`config.mk`:
```
export PLATFORM = ihp-sg13g2
export DESIGN_NAME = switch_port_tx
export DESIGN_NICKNAME = d
export VERILOG_FILES = /design/src/rtl/switch_port_tx.sv
export SDC_FILE = /design/constraint.sdc
export NUM_CORES = 1
export LEC_CHECK = 0
export BUFFER_PORTS_ARGS = -buffer_cell sg13g2_buf_2
export CAP_MARGIN = 20
export CORE_ASPECT_RATIO = 1.75
export CORE_UTILIZATION = 55
export CTS_BUF_LIST = sg13g2_buf_8 sg13g2_buf_16
export DETAILED_ROUTE_END_ITERATION = 7
export PLACE_DENSITY = 0.82
export REMOVE_ABC_BUFFERS = 1
export SYNTH_ARGS = -nofsm -noshare
export SYNTH_HDL_FRONTEND = slang
export SYNTH_SLANG_ARGS = --single-unit
```
`constraint.sdc`:
```
create_clock -name clk -period 1.7 [get_ports clk]
set_input_delay 0.34 -clock clk [delete_from_list [all_inputs] [get_ports clk]]
set_output_delay 0.34 -clock clk [all_outputs]
set_load 0.02 [all_outputs]
```
`src/rtl/switch_port_tx.sv`:
```
// Egress transmitter: drains pointer/data FIFOs into a sof/dv/byte stream with IFG, length filter and counters.
// Latency: ptr read at t, first byte on dout at t+3; no backpressure, reads data FIFO blindly for len cycles.
module switch_port_tx #(
  parameter int IFG     = 12,
  parameter int MAX_LEN = 1518
) (
  input  logic        clk,
  input  logic        rstn,
  input  logic        tx_en,
  input  logic        ptr_fifo_empty,
  output logic        ptr_fifo_rd,
  input  logic [15:0] ptr_fifo_dout,
  output logic        data_fifo_rd,
  input  logic [7:0]  data_fifo_dout,
  output logic        sof,
  output logic        dv,
  output logic [7:0]  dout,
  output logic        busy,
  output logic [15:0] frame_cnt,
  output logic [15:0] err_cnt
);

  typedef enum logic [2:0] {S_IDLE, S_PTR, S_LEN, S_DATA, S_DISCARD, S_GAP} state_t;

  localparam logic [11:0] LP_MAX = 12'(MAX_LEN);
  localparam logic [11:0] LP_IFG = 12'(IFG);

  state_t      r_state;
  state_t      w_next;
  logic [11:0] r_cnt;
  logic        r_first;
  logic        r_dv;
  logic        r_sof;
  logic        r_last;
  logic [7:0]  r_hold;
  logic [15:0] r_frame_cnt;
  logic [15:0] r_err_cnt;

  logic [11:0] w_len;
  logic        w_len_zero;
  logic        w_len_big;
  logic        w_start;
  logic        w_last;
  logic        w_unused;

  assign w_len      = ptr_fifo_dout[11:0];
  assign w_len_zero = (w_len == 12'd0);
  assign w_len_big  = (w_len > LP_MAX);
  assign w_last     = (r_cnt == 12'd1);
  assign w_unused   = ^ptr_fifo_dout[15:12];
  // Gated by rstn so the read strobe is also low while reset is held.
  assign w_start    = (r_state == S_IDLE) && tx_en && !ptr_fifo_empty && rstn;

  always_ff @(posedge clk or negedge rstn) begin
    if (!rstn) r_state <= S_IDLE;
    else       r_state <= w_next;
  end

  always_comb begin
    w_next = r_state;
    case (r_state)
      S_IDLE:    if (w_start) w_next = S_PTR;
      S_PTR: begin
        if (w_len_zero)     w_next = S_IDLE;
        else if (w_len_big) w_next = S_DISCARD;
        else                w_next = S_DATA;
      end
      S_LEN:     w_next = S_IDLE;
      S_DATA:    if (w_last) w_next = (IFG == 0) ? S_IDLE : S_GAP;
      S_DISCARD: if (w_last) w_next = S_IDLE;
      S_GAP:     if (w_last) w_next = S_IDLE;
      default:   w_next = S_IDLE;
    endcase
  end

  always_comb begin
    ptr_fifo_rd  = w_start;
    data_fifo_rd = (r_state == S_DATA) || (r_state == S_DISCARD);
    busy         = (r_state != S_IDLE);
  end

  // r_cnt counts bytes left in DATA/DISCARD, then gap cycles left in GAP.
  always_ff @(posedge clk or negedge rstn) begin
    if (!rstn) begin
      r_cnt       <= 12'd0;
      r_first     <= 1'b0;
      r_dv        <= 1'b0;
      r_sof       <= 1'b0;
      r_last      <= 1'b0;
      r_hold      <= 8'd0;
      r_frame_cnt <= 16'd0;
      r_err_cnt   <= 16'd0;
    end else begin
      r_dv   <= (r_state == S_DATA);
      r_sof  <= (r_state == S_DATA) && r_first;
      r_last <= (r_state == S_DATA) && w_last;
      if (r_dv) r_hold <= data_fifo_dout;
      case (r_state)
        S_PTR: begin
          r_cnt   <= w_len;
          r_first <= 1'b1;
          if ((w_len_zero || w_len_big) && (r_err_cnt != 16'hFFFF))
            r_err_cnt <= r_err_cnt + 16'd1;
        end
        S_DATA: begin
          r_first <= 1'b0;
          r_cnt   <= w_last ? LP_IFG : (r_cnt - 12'd1);
        end
        S_DISCARD, S_GAP: r_cnt <= r_cnt - 12'd1;
        default: ;
      endcase
      if (r_last) r_frame_cnt <= r_frame_cnt + 16'd1;
    end
  end

  assign sof       = r_sof;
  assign dv        = r_dv;
  assign dout      = r_dv ? data_fifo_dout : r_hold;
  assign frame_cnt = r_frame_cnt;
  assign err_cnt   = r_err_cnt;

endmodule
```
Yosys cells after proc, flatten, opt, wreduce, memory -nomap -nowiden. Cells that the tools add are included.

Add/sub/neg operators: 3. $lt $le $gt $ge: 1. Equality and inequality tests: 9. Multiplexer cells: 10. Reductions and logical operators: 17.

Operators by type and width (number): $pmux W12 S3 (1); $add A16 B1 Y16 const B (2); $ne A16 B16 Y1 const B (1); $mux W3 (5); $eq A12 B1 Y1 const B (1); $gt A12 B11 Y1 const B (1); $logic_not A12 Y1 (1); $mux W12 (1); $pmux W3 S4 (1); $sub A12 B1 Y12 const B (1); $mux W8 (1); $eq A3 B3 Y1 const B (2); $logic_and A1 B1 Y1 (6); $reduce_bool A3 Y1 (2); $ne A2 B2 Y1 const B (2); $eq A3 B1 Y1 const B (1); $eq A3 B2 Y1 const B (1); $logic_not A3 Y1 (1); $reduce_and A3 Y1 (1); $logic_or A1 B1 Y1 (2); $ne A2 B1 Y1 const B (1); $pmux W1 S2 (1); $reduce_and A2 Y1 (1); $reduce_bool A2 Y1 (1); other kinds (2) (2).

Register bits: 59. Output and inout bits: 45. Logic and storage cells: 49.

Logic depth before layout (Yosys ltp). Gate-level depths: netlist of run 1.

Word-level depth: 6. Gate-level depth with buffers: 7.

Worst setup path after synthesis of run 1. OpenSTA, ideal clock, no wires.

Path type: reg-to-reg. Start: register r_frame_cnt[0] (netlist: frame_cnt[0]). End: register r_frame_cnt[15] (netlist: frame_cnt[15]). Data arrival time: 1.104 ns. Required time: 1.576 ns. Path slack: 0.472 ns. Stages on the path, launching flop included: 7. Clock period less this slack: 1.228 ns. Cells stage by stage: dfrbpq_1 -> and4_2 -> and4_1 -> buf_8 -> nand4_1 -> or2_1 -> xnor2_1.

Longest elaborated chain between the ends: 1.

Ends and longest elaborated chain: start, declared (line 36) `logic [15:0] r_frame_cnt;`; start signal, assigned (line 112) `if (r_last) r_frame_cnt <= r_frame_cnt + 16'd1;`; $add A16 B1 Y16 (line 112).

Every way passes these cells. A chain may end at the register's enable or synchronous reset.

Worst setup path after layout of run 1.
Start: register r_state[2]. End: output data_fifo_rd.

Longest elaborated chain between the ends: 2. Elaborated cells on any way between the ends: 3. Classes of those cells: eq/ne (2); reduce/logical (1).

Ends and longest elaborated chain: start, declared (line 28) `state_t r_state;`; start signal, assigned (line 56) `else r_state <= w_next;`; $eq A3 B2 Y1 / $eq A3 B3 Y1 (equally long branches) (line 78) `data_fifo_rd = (r_state == S_DATA) || (r_state == S_DISCARD);`; $logic_or A1 B1 Y1 * (line 78); end, declared (line 13) `output logic data_fifo_rd,`.

Mark *: on every way between the ends. The rest lies on a longest branch, timed or not.

==> results.txt, run 1 <==
----------------------------------------------------
[Drt]
  Routed wire length ... 11790 um
  Total Metal4 wirelength after detailed routing ... 719 um
  Metal2 WL ... 6465 um
  Post-detailed-route wirelength per cell ... 27.88 um
  First-pass DRT Iterations ... 4
  Metal3 layer wire length in the routed design ... 4609 um
  DRC violations left ... 0
  Per-cell via count in the routed design ... 6.683
  DR iter-0 viols ... 240
  Routed vias ... 2827
  Number of nets with antenna violations after routing ... 0

[GRT]
  Number of global-route vias before repair ... 2577
  Largest net degree at the start of global routing ... 17
  GRT Total Usage ... 8.771%
  Number of antenna violations at the first check in global routing ... 0
  Total congestion overflow after global routing ... 0
  Global-route wire length before repair ... 18110 um

[Floorplanning]
  Die outline area ... 18780 sq um
  Die height ... 168.6 um
  Well Taps ... 0
  Number of placement rows ... 34
  Core region area ... 9747 sq um
  Io pins ... 73
  Die width ... 111.4 um
  Initial Util ... 57.58%

[Yosys]
  Fraction of the yosys area taken by sequential cells ... 51.51%
  Cell type with the largest total area after synthesis ... sg13g2_dfrbpq_1
  Synth area leaders ... sg13g2_dfrbpq_1 52%, sg13g2_o21ai_1 4.2%, sg13g2_xor2_1 4.1%, sg13g2_mux2_1 3.9%, sg13g2_nand2_1 3.6%
  Proportion of netlist area held by the largest area contributor ... 51.51%
  Mux contribution to synthesized area ... 3.880%
  Mean area per synthesized cell ... 17.37 sq um
  Synth Cell Area ... 5612 sq um
  Count of distinct cell types in the synthesized netlist ... 33
  Warnings from Yosys ... 1
  Xor-xnor portion of the synthesized cell area ... 7.243%
  Dominant combinational cell family by area after synthesis ... simple AND/OR/NAND/NOR gates
  Flops & latches, synth ... 59
  Fraction of the mapped netlist area in compound gates ... 10.79%
  Simple-gate area share of the yosys netlist ... 22.12%
  Cells after Synth ... 323

[Worst setup path]
  Crit start category ... register
  Critical path fanouts, max ... 8
  Required time at the endpoint of the critical path ... 1.36 ns
  Arrival time reported for the critical path endpoint ... 1.25 ns
  Startpoint-to-endpoint class of the critical path ... reg -> out
  Setup crit end kind ... primary output

[Clocking]
  Number of hold buffers added after cts ... 0
  Clock Sinks ... 59
  Number of buffers created by CTS ... 17
  Clock tree from TritonCTS ... done
  Clock latency on the worst-skew pair ... 0.29 ns
  CTS Buffer Depth ... 2
  Number of resized instances in the post-cts repair step ... 0
  Clock root buffer ... sg13g2_buf_8
  Number of levels the H-tree was split into ... 4
  Post CTS Setup Buffer Count ... 0
  Clock-pin slew of the registers on the worst-case setup and hold paths ... 0.03 ns

[Outcome]
  Status ... complete, but fails checks
  Violated checks ... max-fanout violations

[Finish]
  Final layout net count ... 448
  Antenna fix cells ... 0
  Sequential cell area ... 2890 sq um
  Fraction of final layout cells sized beyond drive strength 1 ... 21.99%
  Number of fill cells in the layout ... 380
  Synthesis-to-finish area growth ... 25.77%
  Multi-input combinational cell area ... 2471 sq um
  Final design area excluding fillers ... 7058 sq um

[Place]
  DPL Wire Length ... 8738 um
  Worst slack at placement ... 0.1654 ns
  Dpl cell area ... 6281 sq um
  Final RePlAce weighted congestion ... 0.5190
  Number of I/O port buffers ... 68

[Timing]
  Final setup vio count ... 0
  Highest attainable clock frequency ... 627.7 MHz
  Minimum clock period ... 1.593 ns
  Final total negative setup slack ... 0 ns
  Max Clock Skew ... 0.005618 ns
  Final Hold Fails ... 0
  Max Transition Viols Final ... 0
  Min Hold Slack ... 0.2669 ns
  Number of max-fanout violations in the final report ... 1
  Period Utilization, post-route ... 93.72%
  Worst slew margin ... 87.55%
  Setup repair after global routing missed its margin ... no
  Post-route worst setup slack ... 0.1068 ns
  Slew @ Worst Pin ... 0.3122 ns

[Power and ir drop]
  LEAKAGE ... 231.5 nW
  Power density normalized to cell area ... 554.2 nW/um^2
  Max VDD drop ... 0.01381 V

[Job]
  Max-cap check violation count ... 0

[Worst hold path]
  Tightest Hold Check Type ... in -> reg

----------------------------------------------------
stage by stage:
stage                     instances  utilization, %  total power [mW]
after floorplan                 308               -             1.926
after global placement          401           64.45             2.000
after detailed placement        401           64.45             2.005
after CTS                       423           72.41             3.937
after global routing            423           72.41             4.006
final                           423           72.41             3.912
where the power goes:
group | switching, mW | internal (mW) | total (mW)
Clock | 0.506 | 1.41 | 1.92
Sequential | 0.0174 | 1.85 | 1.87
Combinational | 0.0724 | 0.0495 | 0.122
worst max-delay path, cell delays in order (launching register included):
cell,delay [ns]
sg13g2_dfrbpq_1,0.18
sg13g2_buf_1,0.17
sg13g2_buf_1,0.18
sg13g2_nand2b_1,0.17
sg13g2_o21ai_1,0.13
sg13g2_buf_2,0.13
worst paths after layout:
path,start,to,slack [ns],cells past startpoint
worst max-delay path,r_state[2],data_fifo_rd,0.11,5
worst min-delay path,ptr_fifo_dout[1],r_cnt[1],0.27,3
worst max register to register,err_cnt[4],err_cnt[3],0.19,6
worst min register to register,r_first,sof,0.28,1
max in group asynchronous,rstn,frame_cnt[9],0.86,3
min in group asynchronous,rstn,r_state[1],0.31,1
final cells by class:
cell class	count	share of cell area [%]
clock buffer	17	10.62
clock inverter	5	0.3856
inverter	19	1.491
multi-input combinational	230	35.01
sequential	59	40.95
timing repair buffer	93	11.54
flip-flops by register name, indices dropped and copies added (netlist names):
register	count
dv	1
err_cnt	16
frame_cnt	16
r_cnt	12
r_first	1
r_hold	8
r_last	1
r_state	3
sof	1
cell usage after synthesis (all sizes together):
library cell / number
and4: 6
nand3: 15
a21o: 4
xnor2: 12
nand4: 8
mux2: 12
nor3: 16
and2: 7
o21ai: 26
buf: 15
nand2b: 9
or2: 6
inv: 19
dfrbpq: 59
and3: 3
a21oi: 14
nand2: 28
nand3b: 2
nor4: 13
a22oi: 11
or4: 1
a221oi: 5
nor2b: 2
nor2: 14
xor2: 16
placed cells by master (no fill, tap or decap), drive strengths merged, types with 13 or more instances in the layout:
cell and n:
buf 110, dfrbpq 59, nand2 28, o21ai 26
inv 24, nor3 16, xor2 16, nand3 15
a21oi 14, nor2 14, nor4 13
per-layer routing:
layer | track usage (%) | up-vias | part of all wire (%)
Metal1 | - | 1382 | -
Metal2 | 25.54 | 1313 | 55
Metal3 | 11.29 | 132 | 39
Metal4 | 0 | 0 | 6.1
Metal5 | 0 | - | 0
logic make-up after synthesis:
group	Yosys count
mux	12
flops	59
buf+inv	34
compound gates	60
xor+xnor	28
simple gates	130
(Power assumes the default switching activity.)
==> run 2, diff against run 1 <==
CORE_UTILIZATION = 35   (was 55)
MAX_ROUTING_LAYER = Metal4   (was not set)
PLACE_DENSITY = not set   (was 0.82)
TNS_END_PERCENT = 5   (was not set)
==> run 2 against run 1 <==
The flow still finishes with violations (max-fanout violations); worst setup slack better by 0.11 ns; critical path depth down 1; hold slack got worse by 0.013 ns; clock skew rose by 0.0019 ns; maximum frequency increased by 7.5%; clock power is essentially flat; first-iteration DRC count is 31% lower; combinational power rose by 3%; global-route usage decreased by 0.18 points; final cell count is 0.71% higher; utilization decreased by 27 points; largest cell class unchanged; design area grew 0.33%.
==> results.txt, run 2 (synthesis gave the netlist of run 1 again) <==
----------------------------------------------------
[Drt]
  Routed vias ... 2655 (-6.1%)
  DRC violations left ... 0 (unchanged)
  DR iter-0 viols ... 166 (-31%)
  Per-cell via count in the routed design ... 6.232 (-6.7%)
  Routed wire length ... 11610 um (-1.6%)
  Number of nets with antenna violations after routing ... 0 (unchanged)
  First-pass DRT Iterations ... 4 (unchanged)
  Post-detailed-route wirelength per cell ... 27.24 um (-2.3%)

[Clocking]
  Clock root buffer ... sg13g2_buf_8
  Clock tree from TritonCTS ... done
  Post CTS Setup Buffer Count ... 0 (unchanged)
  Number of resized instances in the post-cts repair step ... 0 (unchanged)
  CTS Buffer Depth ... 2 (unchanged)
  Number of hold buffers added after cts ... 0 (unchanged)
  Number of buffers created by CTS ... 17 (unchanged)
  Number of levels the H-tree was split into ... 4 (unchanged)
  Clock-pin slew of the registers on the worst-case setup and hold paths ... 0.03 ns (about the same)
  Clock Sinks ... 59 (unchanged)
  Clock latency on the worst-skew pair ... 0.29 ns (about the same)

[Finish]
  Most common cell after layout, fill and taps aside ... sg13g2_buf_2
  Final design area excluding fillers ... 7082 sq um (+0.33%)
  Final layout net count ... 451 (+0.67%)
  Antenna fix cells ... 0 (unchanged)
  Top library cells by usage in the layout, fill and taps aside ... 69 x sg13g2_buf_2, 59 x sg13g2_dfrbpq_1, 28 x sg13g2_nand2_1
  Fraction of final layout cells sized beyond drive strength 1 ... 22.07% (+0.080 points)
  Synthesis-to-finish area growth ... 26.19%
  Final core utilization ... 45.84% (-27 points)
  Number of fill cells in the layout ... 912 (+140%)

[Worst hold path]
  Startpoint of the worst hold path ... ptr_fifo_dout[1]
  Worst hold path depth ... 3 (unchanged)
  Tightest Hold Check Type ... in -> reg
  Hold EP ... r_cnt[1]

[Floorplanning]
  Well Taps ... 0 (unchanged)
  Initial Util ... 36.33% (-21 points)
  Core region area ... 15450 sq um (+58%)
  Io pins ... 73 (unchanged)
  Die outline area ... 26470 sq um (+41%)
  Die height ... 202.5 um (+20%)
  Number of placement rows ... 43 (+26%)
  Die width ... 130.7 um (+17%)

[GRT]
  Largest net degree at the start of global routing ... 17 (unchanged)
  Number of global-route vias before repair ... 2648 (+2.8%)
  GRT Total Usage ... 8.586% (-0.18 points)
  Total congestion overflow after global routing ... 0 (unchanged)
  Global-route wire length before repair ... 18110 um (unchanged)
  Number of antenna violations at the first check in global routing ... 0 (unchanged)

[Place]
  Number of I/O port buffers ... 68 (unchanged)
  Final RePlAce weighted congestion ... 0.6301 (+21%)
  DPL Wire Length ... 9222 um (+5.5%)
  Dpl cell area ... 6305 sq um (+0.38%)

[Worst setup path]
  Cell with the largest stage delay on the worst path ... sg13g2_dfrbpq_1
  Critical Path Max Stage Delay ... 0.23 ns (+0.05 ns)
  Sum of buffers and inverters on the critical path ... 2 (-1)
  Critical path fanouts, max ... 8 (unchanged)
  Worst-case register-to-register setup slack ... 0.42 ns (+0.23 ns)
  Setup crit end kind ... primary output
  Endpoint of the most critical register-to-register path ... r_cnt[2]
  Startpoint of the lowest-slack register-to-register path ... r_state[1]
  Crit start category ... register
  Startpoint-to-endpoint class of the critical path ... reg -> out
  Required time at the endpoint of the critical path ... 1.36 ns (about the same)
  Cell family with most CP delay ... buffers and inverters
  R2R depth ... 5 (-1)
  Arrival time reported for the critical path endpoint ... 1.14 ns (-0.11 ns)
  Crit-path cells ... buf_1, nand3b_1, o21ai_1, buf_2

[Power and ir drop]
  Max VDD drop ... 0.004582 V (-67%)
  LEAKAGE ... 570.5 nW (+150%)
  Power density normalized to cell area ... 554.0 nW/um^2 (about the same)

[Outcome]
  Violated checks ... max-fanout violations
  Status ... complete, but fails checks

[Timing]
  Highest attainable clock frequency ... 674.5 MHz (+7.5%)
  Number of max-fanout violations in the final report ... 1 (unchanged)
  Final Hold Fails ... 0 (unchanged)
  Slew @ Worst Pin ... 0.3639 ns (+0.05168 ns)
  Minimum clock period ... 1.483 ns (-0.1106 ns)
  Setup repair after global routing missed its margin ... no
  Final setup vio count ... 0 (unchanged)
  Max Clock Skew ... 0.007516 ns (+0.001899 ns)
  Final total negative setup slack ... 0 ns (unchanged)
  Period Utilization, post-route ... 87.21% (-6.5 points)
  Worst slew margin ... 85.49% (-2.1 points)
  Max Transition Viols Final ... 0 (unchanged)

[Job]
  Max-cap check violation count ... 0 (unchanged)

----------------------------------------------------
-- run 2: report_power, final --
group	total, mW	internal (mW)	switching, mW
logic	0.126	0.0530	0.0733
clock network	1.93	1.41	0.513
registers	1.87	1.85	0.0167
-- run 2: worst max path at each step --
stage,cells past startpoint,slack [ns],startpoint,end
CTS,4,0.21,r_state[1],data_fifo_rd
global route,4,0.12,r_state[1],data_fifo_rd
global placement,8,0.23,ptr_fifo_dout[3],err_cnt[10]
finish,4,0.22,r_state[1],data_fifo_rd
floorplan,5,0.21,ptr_fifo_dout[3],err_cnt[14]
detailed placement,8,0.20,ptr_fifo_dout[2],err_cnt[10]
-- run 2: worst min-delay path, cell delays in order --
cell and delay, ns:
sg13g2_buf_2 0.07, sg13g2_inv_1 0.04, sg13g2_o21ai_1 0.05
-- run 2: cell type report --
| type | count | area (sq um) | area share [%] |
|---|---|---|---|
| Clock inverter | 5 | 27.22 | 0.3843 |
| Sequential cell | 59 | 2890 | 40.81 |
| Clock buffer | 17 | 749.3 | 10.58 |
| Multi-Input combinational cell | 230 | 2471 | 34.90 |
| Timing Repair Buffer | 96 | 838.3 | 11.84 |
| Inverter | 19 | 105.2 | 1.486 |
-- run 2: metal layers --
metal | up-vias | wire length, um | GRT usage, % | part of all wire (%)
Metal4 | 0 | 197 | 0.1400 | 1.7
Metal5 | - | 0 | - | 0
Metal1 | 1398 | - | - | -
Metal3 | 40 | 4331 | 7.969 | 37
Metal2 | 1217 | 7076 | 17.85 | 61
-- run 2: metrics by stage --
stage	worst slack, ns	instances	total power [mW]	hold WS, ns
floorplan	0.2091	308	1.926	0.2541
global placement	0.2263	404	2.009	0.2637
detailed placement	0.2002	404	2.013	0.2606
CTS	0.2053	426	3.958	0.2368
global route	0.1247	426	4.028	0.2281
finish	0.2174	426	3.923	0.2541
